File: src/rtl/temp_sampler.sv
// temp_sampler
//   Paced temperature acquisition front end. A free-running prescaler raises
//   a tick every div+1 cycles; each tick starts one req/ack conversion. The
//   returned code is turned into a saturated signed Q7.0 value, trimmed by
//   offset, and smoothed by a 2^AVG_LOG2-entry moving average.
//
// Ports
//   clk, rst_n    : clock, asynchronous active-low reset
//   enable        : 1 runs the sampler, 0 returns it to IDLE
//   div[15:0]     : tick period is div+1 cycles
//   offset[7:0]   : signed trim added to the converted value
//   adc_req       : conversion request, high while waiting for ack
//   adc_ack       : one-cycle acknowledge, adc_data valid with it
//   adc_data      : raw unsigned sensor code
//   T_out[7:0]    : averaged temperature, signed Q7.0, stable between T_valid
//   T_valid       : one-cycle strobe when T_out updates
//   init_out      : with the first T_valid after enable rises
//   err_timeout   : one-cycle pulse when a request is abandoned
//   overrun       : one-cycle pulse when a tick is dropped while busy
module temp_sampler #(
    parameter int ADC_W    = 12,
    parameter int AVG_LOG2 = 2,
    parameter int TO_MAX   = 255
) (
    input  logic              clk,
    input  logic              rst_n,
    input  logic              enable,
    input  logic [15:0]       div,
    input  logic signed [7:0] offset,
    output logic              adc_req,
    input  logic              adc_ack,
    input  logic [ADC_W-1:0]  adc_data,
    output logic signed [7:0] T_out,
    output logic              T_valid,
    output logic              init_out,
    output logic              err_timeout,
    output logic              overrun
);

    localparam int N  = 1 << AVG_LOG2;
    localparam int SW = 8 + AVG_LOG2;
    localparam int PW = (AVG_LOG2 == 0) ? 1 : AVG_LOG2;
    localparam int TW = $clog2(TO_MAX + 1);

    localparam logic [2:0] S_IDLE = 3'd0;
    localparam logic [2:0] S_WAIT = 3'd1;
    localparam logic [2:0] S_REQ  = 3'd2;
    localparam logic [2:0] S_PROC = 3'd3;
    localparam logic [2:0] S_OUT  = 3'd4;

    logic [2:0]           state_q, state_d;
    logic [15:0]          cnt_q, cnt_d;
    logic [TW-1:0]        to_q, to_d;
    logic [7:0]           data_q, data_d;
    logic signed [7:0]    buf_q [N];
    logic signed [SW-1:0] sum_q, sum_d;
    logic [PW-1:0]        wptr_q, wptr_d;
    logic                 empty_q, empty_d;
    logic                 first_q, first_d;
    logic signed [7:0]    tout_q, tout_d;
    logic                 tvalid_q, tvalid_d;
    logic                 init_q, init_d;
    logic                 err_q, err_d;
    logic                 ovr_q, ovr_d;
    logic                 buf_fill, buf_wr;

    logic                 tick;
    logic signed [9:0]    t_wide;
    logic signed [7:0]    t_sat;
    logic signed [SW-1:0] t_ext, old_ext, sum_new;

    // Gating with enable makes a disable win over a coincident tick.
    // Using >= keeps the prescaler wrapping if div is lowered mid-count.
    assign tick = enable && (state_q != S_IDLE) && (cnt_q >= div);

    // Conversion of the captured top byte: centre at 128, trim, saturate.
    always_comb begin
        t_wide = $signed({2'b00, data_q}) - 10'sd128 + $signed({{2{offset[7]}}, offset});
        if (t_wide > 10'sd127)
            t_sat = 8'sd127;
        else if (t_wide < -10'sd128)
            t_sat = -8'sd128;
        else
            t_sat = t_wide[7:0];
        t_ext   = SW'(t_sat);
        old_ext = SW'(buf_q[wptr_q]);
        // An empty buffer is seeded with N copies of t so the first output is t itself.
        if (empty_q)
            sum_new = t_ext <<< AVG_LOG2;
        else
            sum_new = sum_q + t_ext - old_ext;
    end

    always_comb begin
        state_d  = state_q;
        to_d     = to_q;
        data_d   = data_q;
        sum_d    = sum_q;
        wptr_d   = wptr_q;
        empty_d  = empty_q;
        first_d  = first_q;
        tout_d   = tout_q;
        tvalid_d = 1'b0;
        init_d   = 1'b0;
        err_d    = 1'b0;
        ovr_d    = 1'b0;
        buf_fill = 1'b0;
        buf_wr   = 1'b0;

        if (!enable || state_q == S_IDLE)
            cnt_d = '0;
        else if (tick)
            cnt_d = '0;
        else
            cnt_d = cnt_q + 16'd1;

        if (state_q == S_IDLE) begin
            empty_d = 1'b1;
            first_d = 1'b1;
            wptr_d  = '0;
        end

        if (tick && (state_q == S_REQ || state_q == S_PROC || state_q == S_OUT))
            ovr_d = 1'b1;

        if (!enable) begin
            state_d = S_IDLE;
        end else begin
            case (state_q)
                S_IDLE: state_d = S_WAIT;
                S_WAIT: begin
                    if (tick) begin
                        state_d = S_REQ;
                        to_d    = '0;
                    end
                end
                S_REQ: begin
                    // Ack is checked first so it wins over a coincident timeout.
                    if (adc_ack) begin
                        data_d  = adc_data[ADC_W-1 -: 8];
                        state_d = S_PROC;
                    end else if (to_q == TW'(TO_MAX - 1)) begin
                        err_d   = 1'b1;
                        state_d = S_WAIT;
                    end else begin
                        to_d = to_q + 1'b1;
                    end
                end
                S_PROC: begin
                    // Output registers load here so T_valid lands two cycles after ack.
                    sum_d    = sum_new;
                    tout_d   = 8'(sum_new >>> AVG_LOG2);
                    tvalid_d = 1'b1;
                    init_d   = first_q;
                    first_d  = 1'b0;
                    empty_d  = 1'b0;
                    if (empty_q) begin
                        buf_fill = 1'b1;
                    end else begin
                        buf_wr = 1'b1;
                        wptr_d = (wptr_q == PW'(N - 1)) ? '0 : wptr_q + 1'b1;
                    end
                    state_d = S_OUT;
                end
                S_OUT:   state_d = S_WAIT;
                default: state_d = S_IDLE;
            endcase
        end
    end

    always_ff @(posedge clk or negedge rst_n) begin
        if (!rst_n) begin
            state_q  <= S_IDLE;
            cnt_q    <= '0;
            to_q     <= '0;
            data_q   <= '0;
            sum_q    <= '0;
            wptr_q   <= '0;
            empty_q  <= 1'b1;
            first_q  <= 1'b1;
            tout_q   <= '0;
            tvalid_q <= 1'b0;
            init_q   <= 1'b0;
            err_q    <= 1'b0;
            ovr_q    <= 1'b0;
        end else begin
            state_q  <= state_d;
            cnt_q    <= cnt_d;
            to_q     <= to_d;
            data_q   <= data_d;
            sum_q    <= sum_d;
            wptr_q   <= wptr_d;
            empty_q  <= empty_d;
            first_q  <= first_d;
            tout_q   <= tout_d;
            tvalid_q <= tvalid_d;
            init_q   <= init_d;
            err_q    <= err_d;
            ovr_q    <= ovr_d;
        end
    end

    // Window storage: all entries load together on a seed, else only the oldest.
    always_ff @(posedge clk or negedge rst_n) begin
        if (!rst_n) begin
            for (int i = 0; i < N; i++)
                buf_q[i] <= '0;
        end else begin
            for (int i = 0; i < N; i++) begin
                if (buf_fill || (buf_wr && wptr_q == PW'(i)))
                    buf_q[i] <= t_sat;
            end
        end
    end

    assign adc_req     = (state_q == S_REQ);
    assign T_out       = tout_q;
    assign T_valid     = tvalid_q;
    assign init_out    = init_q;
    assign err_timeout = err_q;
    assign overrun     = ovr_q;

endmodule

File: config.mk
export PLATFORM = ihp-sg13g2
export DESIGN_NAME = temp_sampler
export DESIGN_NICKNAME = d
export VERILOG_FILES = /design/src/rtl/temp_sampler.sv
export SDC_FILE = /design/constraint.sdc
export NUM_CORES = 1
export LEC_CHECK = 0
export ABC_AREA = 0
export BUFFER_PORTS_ARGS = -buffer_cell sg13g2_buf_2
export CORE_MARGIN = 20
export CORE_UTILIZATION = 55
export DETAILED_ROUTE_END_ITERATION = 10
export HOLD_SLACK_MARGIN = 0.15
export MAX_ROUTING_LAYER = Metal4
export PLACE_DENSITY = 0.82
export SYNTH_ARGS = -nofsm -noshare
export SYNTH_HDL_FRONTEND = slang
export SYNTH_SLANG_ARGS = --single-unit
File: constraint.sdc
create_clock -name clk -period 2.3 [get_ports clk]
set_input_delay 0.23 -clock clk [delete_from_list [all_inputs] [get_ports clk]]
set_output_delay 0.23 -clock clk [all_outputs]
set_load 0.02 [all_outputs]
==> run metrics, run 1 <==
Detailed Place HPWL=17200 um; Via density=6.46; CTS H-Tree Depth=4; WL Metal2=12000 um; final non-filler cell total=940; Synth Net Count=744; floorplan row count=36; pwr dens=287 nW/um^2; DR WL Metal3=9100 um; share of layout cells above drive strength 1=12.3%; DR DRC count=0; flop2flop setup slack=-480 ps; Final min period=2780 ps; max-fanout violation count=1; pin count of the biggest net entering global routing=17; Layout area overhead=24.3%; first-pass GRT wire length=36600 um; Final nets=971; FMAX=359 MHz; average wire per standard cell=24.4 um; 1st-iter DRT viols=369; CTS tree=done; post-synthesis compound-gate area fraction=14.0%; Floorplan Core Area=18900 um^2; failing checks=fanout limit, setup timing; Syn Std Cell Area=10600 um^2; Final Routed Wirelength=22900 um; slew margin rel.=83.3%; Final Skew=5.40 ps; final period utilization=121%; DR WL Metal4=1770 um; setup violators final=6; Worst EP arrival=2960 ps; initial antenna violation count=0; Yosys reg bits=85; Seq/Total Area, Yosys=39.2%; XOR/XNOR Fraction of Synth Area=7.11%; Clock Latency Late Sink=290 ps; total track usage=13.6%; LEAKAGE=0.448 uW; Final ANT Viol Nets=0; dominant synthesized flop cell=dfrbpq_1; worst vdd ir=5.94 mV; # IOs=53; Vias=6076; GR Overflow Total=0; Worst R2R Path Depth=20; effective utilization at floorplan=56.2%; post-synthesis simple-gate area fraction=24.0%; pre-CTS WS=-405 ps; # diodes=0; Syn. warnings=1; crit start category=register; Die H=179 um; main combinational cell family by area after synthesis=simple AND/OR/NAND/NOR gates; Routability Congestion=0.620; final slew viol count=0; status=finished with violations; die span in x=179 um; setup slack after layout=-483 ps; die area=32000 um^2; Finished Cell Area=13200 um^2; CTS sink cnt=85; IO Port Bufs=48; Hold Path Class=input pin to asynchronous set/reset pin; dpl cells=881; vias in the first global route=5827; CTS Root Buffer Type=buf_8; clk slew on worst S/H paths=30 ps; Worst Max-Slew Pin Slew=420 ps; tap cells=0; RSZ-0062 raised after global routing=yes; WP data required=2480 ps; Area after DPL=11900 um^2; worst-path fanout max=5; Syn Inst Count=704; Crit. End Element=register; 1st-pass router iterations=5; Unique masters post-synth=34; Fin Setup TNS=-2200 ps; count of max-cap constraint violations=0; Mean Syn Cell Area=15.1 um^2; CTS Buffer Depth=2; cts bufs inserted=17; mux contribution to synthesized area=8.86%; Hold Fails Final Rpt=0; crit path kind=register to register
[cells in the mapped netlist (11+ instances only)]
| master | count | area, um^2 |
|---|---|---|
| xor2_1 | 15 | 218 |
| inv_1 | 33 | 180 |
| nor2b_1 | 14 | 127 |
| nand3_1 | 26 | 236 |
| a22oi_1 | 14 | 152 |
| xnor2_1 | 37 | 537 |
| mux2_1 | 35 | 635 |
| a21oi_1 | 24 | 218 |
| and3_1 | 11 | 140 |
| buf_1 | 40 | 290 |
| a21o_1 | 15 | 191 |
| o21ai_1 | 72 | 653 |
| a221oi_1 | 16 | 232 |
| and2_1 | 17 | 154 |
| nor3_1 | 17 | 154 |
| nand2_1 | 72 | 523 |
| nand2b_1 | 20 | 181 |
| dfrbpq_1 | 85 | 4160 |
| nor2_1 | 67 | 486 |
[metrics by stage]
| step | utilization [%] | hold slack, ps | power, uW |
|---|---|---|---|
| 6_report | 69.9 | 173 | 3790 |
| 5_1_grt | 69.9 | 150 | 3890 |
| 4_1_cts | 69.4 | 166 | 3790 |
| 3_5_place_dp | 63.2 | 268 | 2210 |
| 3_3_place_gp | 63.2 | 265 | 2200 |
| 2_1_floorplan | - | 249 | 2120 |
[path summary, 6_finish.rpt]
kind / from / to
worst max register to register: data_q[1] / sum_q[9]
worst min register to register: first_q / init_out
min in group clk: first_q / init_out
max in group asynchronous: rst_n / sum_q[4]
worst min-delay path: rst_n / to_q[4]
worst max-delay path: data_q[1] / sum_q[9]
[report_power, final]
| part | internal (uW) | switching (uW) | total, uW |
|---|---|---|---|
| clock | 1050 | 505 | 1560 |
| sequential | 1990 | 1.79 | 1990 |
| combinational | 106 | 128 | 234 |
| total | 3150 | 635 | 3790 |
[logic make-up (layout without fill, tap and decap cells)]
kind of cell,count (synthesis),in the layout
AOI/OAI and AO/OA,144,144
muxes,43,43
xor gates and xnor gates,52,52
buffers and inverters,91,327
DFF,85,85
and+or+nand+nor,289,289
[worst max-delay path, cell delays in order (launching register included)]
cell and delay (ps):
dfrbpq_2 200, a22oi_1 70, o21ai_1 140, buf_2 130, a21oi_2 100, buf_4 110, nor3_2 160, o21ai_1 110
and2_1 100, a221oi_1 160, buf_2 130, o21ai_1 130, a221oi_1 230, buf_1 120, o21ai_1 70, buf_2 100
nand4_1 50, and4_1 190, mux2_1 180, o21ai_1 90, a21o_1 80
[cell type report]
type                    instances  area (um^2)
clock inverters                11         59.9
multi-input cells             528         5830
inverters                      33          181
repair buffers                266         2200
flip-flops and latches         85         4170
fillers                       872         5690
clock buffers                  17          749
[sequential cells by signal, indices dropped and copies added (netlist names)]
register and flops:
T_valid 1, cnt_q 16, buf_q 32, data_q 8, sum_q 10, init_out 1
state_q 3, empty_q 1, wptr_q 2, to_q 8, err_timeout 1, overrun 1
first_q 1
[per-layer routing]
metal	up-vias	track usage [%]	share of wire [%]
Metal1	2966	-	-
Metal2	2785	26.5	53
Metal3	325	13.7	40
Metal4	0	0.586	7.7
Metal5	-	-	0
[timing repair]
action / CTS / global route
pin swaps: 21 / 22
resized for setup: 16 / 9
setup buffers: 17 / 5
hold buffers: 10 / 0
cloned: 0 / 0
setup endpoints to repair: 6 / 28
endpoints found under the hold margin: 11 / 0
[cell usage in the layout, fill, tap and decap left out, types with 26 or more instances in the layout]
cell / n
nand2_1: 69
mux2_1: 35
buf_2: 67
nand3_1: 26
inv_1: 43
o21ai_1: 72
nor2_1: 65
buf_1: 185
xnor2_1: 37
dfrbpq_1: 83
(Power assumes the default switching activity.)
==> inputs of run 2 (changes only) <==
CORE_UTILIZATION = 56   (was 55)
CTS_BUF_LIST = sg13g2_buf_8   (was not set)
MAX_ROUTING_LAYER = not set   (was Metal4)
PLACE_DENSITY = 0.83   (was 0.82)
TNS_END_PERCENT = 50   (was not set)
==> run 2 against run 1 <==
The flow still finishes with violations (fanout limit, setup timing). Combinational power fell by 3%. Worst setup slack better by 75 ps. Wire length shrank 2.8%. Critical path depth down 1. First-iteration DRC count rose by 4.9%.
==> run metrics, run 2 (same netlist as run 1, synthesis figures left out) <==
status=finished with violations (unchanged); failing checks=fanout limit, setup timing (unchanged); pin count of the biggest net entering global routing=17 (unchanged); FMAX=369 MHz (was 359 MHz); max-fanout violation count=1 (unchanged); GR Overflow Total=0 (unchanged); # IOs=53 (unchanged); Fin Setup TNS=-1900 ps (was -2200 ps); CTS Buffer Depth=2 (unchanged); crit start category=register (unchanged); setup violators final=7 (was 6); Hold Path Class=input pin to register (was input pin to asynchronous set/reset pin); clk slew on worst S/H paths=40 ps (was 30 ps); vias in the first global route=5632 (was 5827); total track usage=9.46% (was 13.6%); crit path kind=register to register (unchanged); Final nets=984 (was 971); pwr dens=247 nW/um^2 (was 287 nW/um^2); count of max-cap constraint violations=0 (unchanged); # diodes=0 (unchanged); effective utilization at floorplan=58.4% (was 56.2%); cts bufs inserted=17 (unchanged); DR WL Metal4=1430 um (was 1770 um); floorplan row count=35 (was 36); Hold Fails Final Rpt=0 (unchanged); Biggest register=buf_q (unchanged); LEAKAGE=0.415 uW (was 0.448 uW); commonest non-fill, non-tap cells in the layout=206 x buf_1, 80 x dfrbpq_1, 72 x o21ai_1 (was 185 x buf_1, 83 x dfrbpq_1, 72 x o21ai_1); final period utilization=118% (was 121%); setup slack after layout=-408 ps (was -483 ps); DR WL Metal3=9030 um (was 9100 um); final slew viol count=0 (unchanged); Final min period=2710 ps (was 2780 ps); die span in x=178 um (was 179 um); die area=31600 um^2 (was 32000 um^2); CTS Hold Buffers Added=0 (was 10); WP data required=2410 ps (was 2480 ps); Via density=6.37 (was 6.46); pre-CTS WS=-357 ps (was -405 ps); Vias=6075 (was 6076); final non-filler cell total=953 (was 940); first-pass GRT wire length=35200 um (was 36600 um); CTS Root Buffer Type=buf_8 (unchanged); Worst Max-Slew Pin Slew=330 ps (was 420 ps); Floorplan Core Area=18200 um^2 (was 18900 um^2); Clock Latency Late Sink=230 ps (was 290 ps); share of layout cells above drive strength 1=13.3% (was 12.3%); max reg flops=32 (unchanged); slew margin rel.=86.8% (was 83.3%); Final Util=70.9% (was 69.9%); worst vdd ir=3.72 mV (was 5.94 mV); IO Port Bufs=48 (unchanged); initial antenna violation count=0 (unchanged); commonest non-fill, non-tap cell in the layout=buf_1 (unchanged); dpl cells=873 (was 881); 1st-iter DRT viols=387 (was 369); Die H=178 um (was 179 um); RSZ-0062 raised after global routing=yes (unchanged); tap cells=0 (unchanged); Routability Congestion=0.517 (was 0.620); Crit. End Element=register (unchanged); Detailed Place HPWL=16500 um (was 17200 um); Final ANT Viol Nets=0 (unchanged); CTS sink cnt=85 (unchanged); average wire per standard cell=23.4 um (was 24.4 um); WL Metal2=11800 um (was 12000 um); DR DRC count=0 (unchanged); Layout area overhead=21.4% (was 24.3%); Worst EP arrival=2820 ps (was 2960 ps); Final Routed Wirelength=22300 um (was 22900 um); worst-path fanout max=5 (unchanged); CTS H-Tree Depth=4 (unchanged); Largest regs=buf_q x32, cnt_q x16, sum_q x10 (unchanged); CTS tree=done (unchanged); 1st-pass router iterations=4 (was 5); Final Skew=8.60 ps (was 5.40 ps)
## run 2: per-stage QoR
stage / cell area (um^2) / hold slack [ps] / power, uW
after global placement: 11900 / 264 / 2200
final: 12900 / 195 / 3180
after global routing: 12900 / 176 / 3270
after detailed placement: 11900 / 280 / 2210
after CTS: 12600 / 183 / 3180
after floorplan: 10700 / 249 / 2120
## run 2: area by class of cell
cell class	count	area, um^2
Clock buffer	17	401
Clock inverter	11	59.9
Fill cell	821	5280
Inverter	33	181
Multi-Input combinational cell	528	5860
Sequential cell	85	4170
Timing Repair Buffer	279	2200
## run 2: path summary, 6_finish.rpt
| path | from | endpoint | slack (ps) | cells after the start |
|---|---|---|---|---|
| max reg2reg | data_q[1] | sum_q[9] | -410 | 19 |
| max in group asynchronous | rst_n | data_q[4] | 1360 | 4 |
| min in group asynchronous | rst_n | to_q[3] | 230 | 1 |
| max | data_q[1] | sum_q[9] | -410 | 19 |
| min | adc_data[4] | data_q[0] | 200 | 2 |
| min reg2reg | buf_q[27] | buf_q[27] | 290 | 2 |
## run 2: worst max-delay path, cell delays in order, from the launching register on
cell      delay, ps
dfrbpq_2        210
buf_8            80
and3_1           90
o21ai_1         150
xnor2_1         180
buf_1           110
nor4_2           40
buf_1            80
nor4_2          260
nand2_1         160
nand3_1          70
o21ai_1          80
a221oi_1        230
buf_1           130
a21o_1          100
or4_1            70
and4_1          190
mux2_1          180
o21ai_1          90
a21o_1           90
## run 2: routing by layer
metal | global-route usage, % | vias to the layer above | share of wire [%]
Metal3 | 13.6 | 309 | 41
Metal1 | - | 2987 | -
Metal2 | 25.5 | 2775 | 53
Metal4 | 0.275 | 4 | 6.4
Metal5 | 0 | - | 0.063
## run 2: power breakdown
part           internal (uW)  total (uW)  switching (uW)
sequential              1990        1990            1.84
clock                    553         964             411
combinational           98.6         226             127
total                   2640        3180             540
## run 2: timing repair
item                                    4_1_cts  5_1_grt
resized for setup                            12       24
endpoints found under the setup margin        4       26
setup buffers                                25       31
pin swaps                                    22       50
==> inputs of run 3 (changes only) <==
BUFFER_PORTS_ARGS = -buffer_cell sg13g2_buf_1   (was -buffer_cell sg13g2_buf_2)
clock period = 2.34 ns   (was 2.3 ns; I/O delays follow)
==> run 3 against run 2 <==
Maximum frequency rose by 2.8%. Clock-buffer cell count did not move. Clock power fell by 2.5%. Largest cell class unchanged. Via count fell by 3.1%. The flow still finishes with violations (fanout limit, setup timing). Sequential power barely moved. Die area did not move. Non-clock buffer count fell by 40. Utilization fell by 2.5 points.
==> run metrics, run 3 (same netlist as run 1, synthesis figures left out) <==
max reg flops=32 (unchanged); vias in the first global route=5641 (was 5632); crit path kind=register to register (unchanged); Worst R2R Path Depth=20 (was 19); FMAX=380 MHz (was 369 MHz); IO Port Bufs=48 (unchanged); worst vdd ir=3.92 mV (was 3.72 mV); CTS tree=done (unchanged); total track usage=9.37% (was 9.46%); Floorplan Core Area=18200 um^2 (unchanged); setup violators final=5 (was 7); Slowest cell on crit path=dfrbpq_2 (was nor4_2); Routability Congestion=0.519 (was 0.517); max-fanout violation count=1 (unchanged); DR DRC count=0 (unchanged); Detailed Place HPWL=16800 um (was 16500 um); Final Routed Wirelength=21700 um (was 22300 um); Worst Max-Slew Pin Slew=320 ps (was 330 ps); CTS sink cnt=85 (unchanged); max incr delay on CP=200 ps (was 260 ps); Clock Latency Late Sink=230 ps (about the same); Hold Fails Final Rpt=0 (unchanged); 1st-iter DRT viols=336 (was 387); Final nets=944 (was 984); reg2reg start=data_q[1] (unchanged); Biggest register=buf_q (unchanged); WP data required=2460 ps (was 2410 ps); setup slack after layout=-295 ps (was -408 ps); RSZ-0062 raised after global routing=yes (unchanged); CTS Hold Buffers Added=0 (unchanged); cts bufs inserted=17 (unchanged); slew margin rel.=87.2% (was 86.8%); Hold Path Class=input pin to register (unchanged); Critical R2R Capture=sum_q[9] (unchanged); floorplan row count=35 (unchanged); Via density=6.45 (was 6.37); flop2flop setup slack=-290 ps (was -410 ps); commonest non-fill, non-tap cells in the layout=218 x buf_1, 80 x dfrbpq_1, 72 x o21ai_1 (was 206 x buf_1, 80 x dfrbpq_1, 72 x o21ai_1); share of layout cells above drive strength 1=7.12% (was 13.3%); # diodes=0 (unchanged); pre-CTS WS=-378 ps (was -357 ps); logic gate share of total power=6.6% (was 7.1%); total power=3100 uW (was 3180 uW); Layout area overhead=17.1% (was 21.4%); Largest regs=buf_q x32, cnt_q x16, sum_q x10 (unchanged); Final min period=2630 ps (was 2710 ps); failing checks=fanout limit, setup timing (unchanged); die span in x=178 um (unchanged); LEAKAGE=0.436 uW (was 0.415 uW); Vias=5887 (was 6075); count of max-cap constraint violations=0 (unchanged); Worst EP arrival=2750 ps (was 2820 ps); worst-path fanout max=6 (was 5); Psw=518 uW (was 540 uW); switch share=16.7% (was 17.0%); CTS H-Tree Depth=4 (unchanged); initial antenna violation count=0 (unchanged); die area=31600 um^2 (unchanged); CTS Root Buffer Type=buf_8 (unchanged); status=finished with violations (unchanged); 1st-pass router iterations=5 (was 4); crit path cell chain=a22oi_1, o21ai_1, buf_2, a21oi_2, buf_1, o21ai_1, a221oi_1, buf_2, nand2_1, a22oi_1, nor3_1, a221oi_1, buf_2, buf_2, a21o_1, or4_1, and4_1, mux2_1, o21ai_1, a21o_1 (was buf_8, and3_1, o21ai_1, xnor2_1, buf_1, nor4_2, buf_1, nor4_2, nand2_1, nand3_1, o21ai_1, a221oi_1, buf_1, a21o_1, or4_1, and4_1, mux2_1, o21ai_1, a21o_1); first-pass GRT wire length=34700 um (was 35200 um); Clock Power Share=30.3% (about the same); CTS Buffer Depth=2 (unchanged); commonest non-fill, non-tap cell in the layout=buf_1 (unchanged); P_int=2580 uW (was 2640 uW); crit start category=register (unchanged); pin count of the biggest net entering global routing=17 (unchanged); effective utilization at floorplan=58.4% (unchanged); clk slew on worst S/H paths=30 ps (was 40 ps); tap cells=0 (unchanged); # IOs=53 (unchanged); Top cell by count, worst path=buf_2; Crit. End Element=register (unchanged); Flop pwr share=63.1% (was 62.6%); GR Overflow Total=0 (unchanged); pwr dens=250 nW/um^2 (was 247 nW/um^2); Final ANT Viol Nets=0 (unchanged); critical path launch point=data_q[1] (unchanged); average wire per standard cell=23.8 um (was 23.4 um); CP endpoint=sum_q[9] (unchanged); final period utilization=113% (was 118%); Final Skew=10.5 ps (was 8.60 ps); Die H=178 um (unchanged); final slew viol count=0 (unchanged)
## run 3: cell types whose count changed in the layout (fill, tap and decap cells not counted), sizes merged
cell | previous run | this run
buf | 296 | 256
## run 3: per-stage QoR
stage	util [%]	setup TNS, ps	hold WS, ps	instances	cell area [um^2]
detailed placement	64.7	-1410	267	868	11700
global placement	64.7	-941	267	868	11700
global route	68.5	-2120	180	913	12400
floorplan	-	-284	249	704	10600
finish	68.5	-993	197	913	12400
CTS	68.0	-616	186	909	12300
## run 3: how the worst min path moves through the flow
stage / startpoint / to / slack, ps / depth (start not counted)
2_1_floorplan: first_q / init_out / 250 / 1
3_3_place_gp: first_q / init_out / 270 / 1
3_5_place_dp: first_q / init_out / 270 / 1
4_1_cts: adc_data[8] / data_q[4] / 190 / 2
5_1_grt: adc_data[8] / data_q[4] / 180 / 2
6_report: adc_data[8] / data_q[4] / 200 / 2
## run 3: power by group through the flow
stage | Combinational, uW | Clock [uW] | Sequential [uW]
5_1_grt | 224 | 1010 | 1960
3_3_place_gp | 182 | 0 | 1980
4_1_cts | 197 | 951 | 1960
6_report | 204 | 940 | 1960
3_5_place_dp | 191 | 0 | 1980
2_1_floorplan | 108 | 0 | 1980
## run 3: per-layer routing
| layer | global-route usage, % | up-vias | routed length (um) |
|---|---|---|---|
| Metal3 | 13.5 | 280 | 8830 |
| Metal5 | 0 | - | 48 |
| Metal1 | - | 2913 | - |
| Metal2 | 25.1 | 2686 | 11300 |
| Metal4 | 0.246 | 8 | 1540 |
## run 3: repair_timing
action,4_1_cts,5_1_grt
pin swaps,21,17
resized for setup,12,11
setup buffers,13,6
setup endpoints to repair,4,26
## run 3: worst max-delay path, delay by kind of cell (launching register included)
family,cells,cell delay (ps)
AOI/OAI and AO/OA,10,1150
buffers and inverters,5,570
DFF,1,200
muxes,1,180
and+or+nand+nor,4,440
## run 3: area by class of cell
class | instances | area (um^2)
inverter | 33 | 181
clock buffer | 17 | 401
timing repair buffer | 239 | 1810
fill | 835 | 5730
multi-input combinational | 528 | 5800
clock inverter | 11 | 59.9
sequential | 85 | 4170
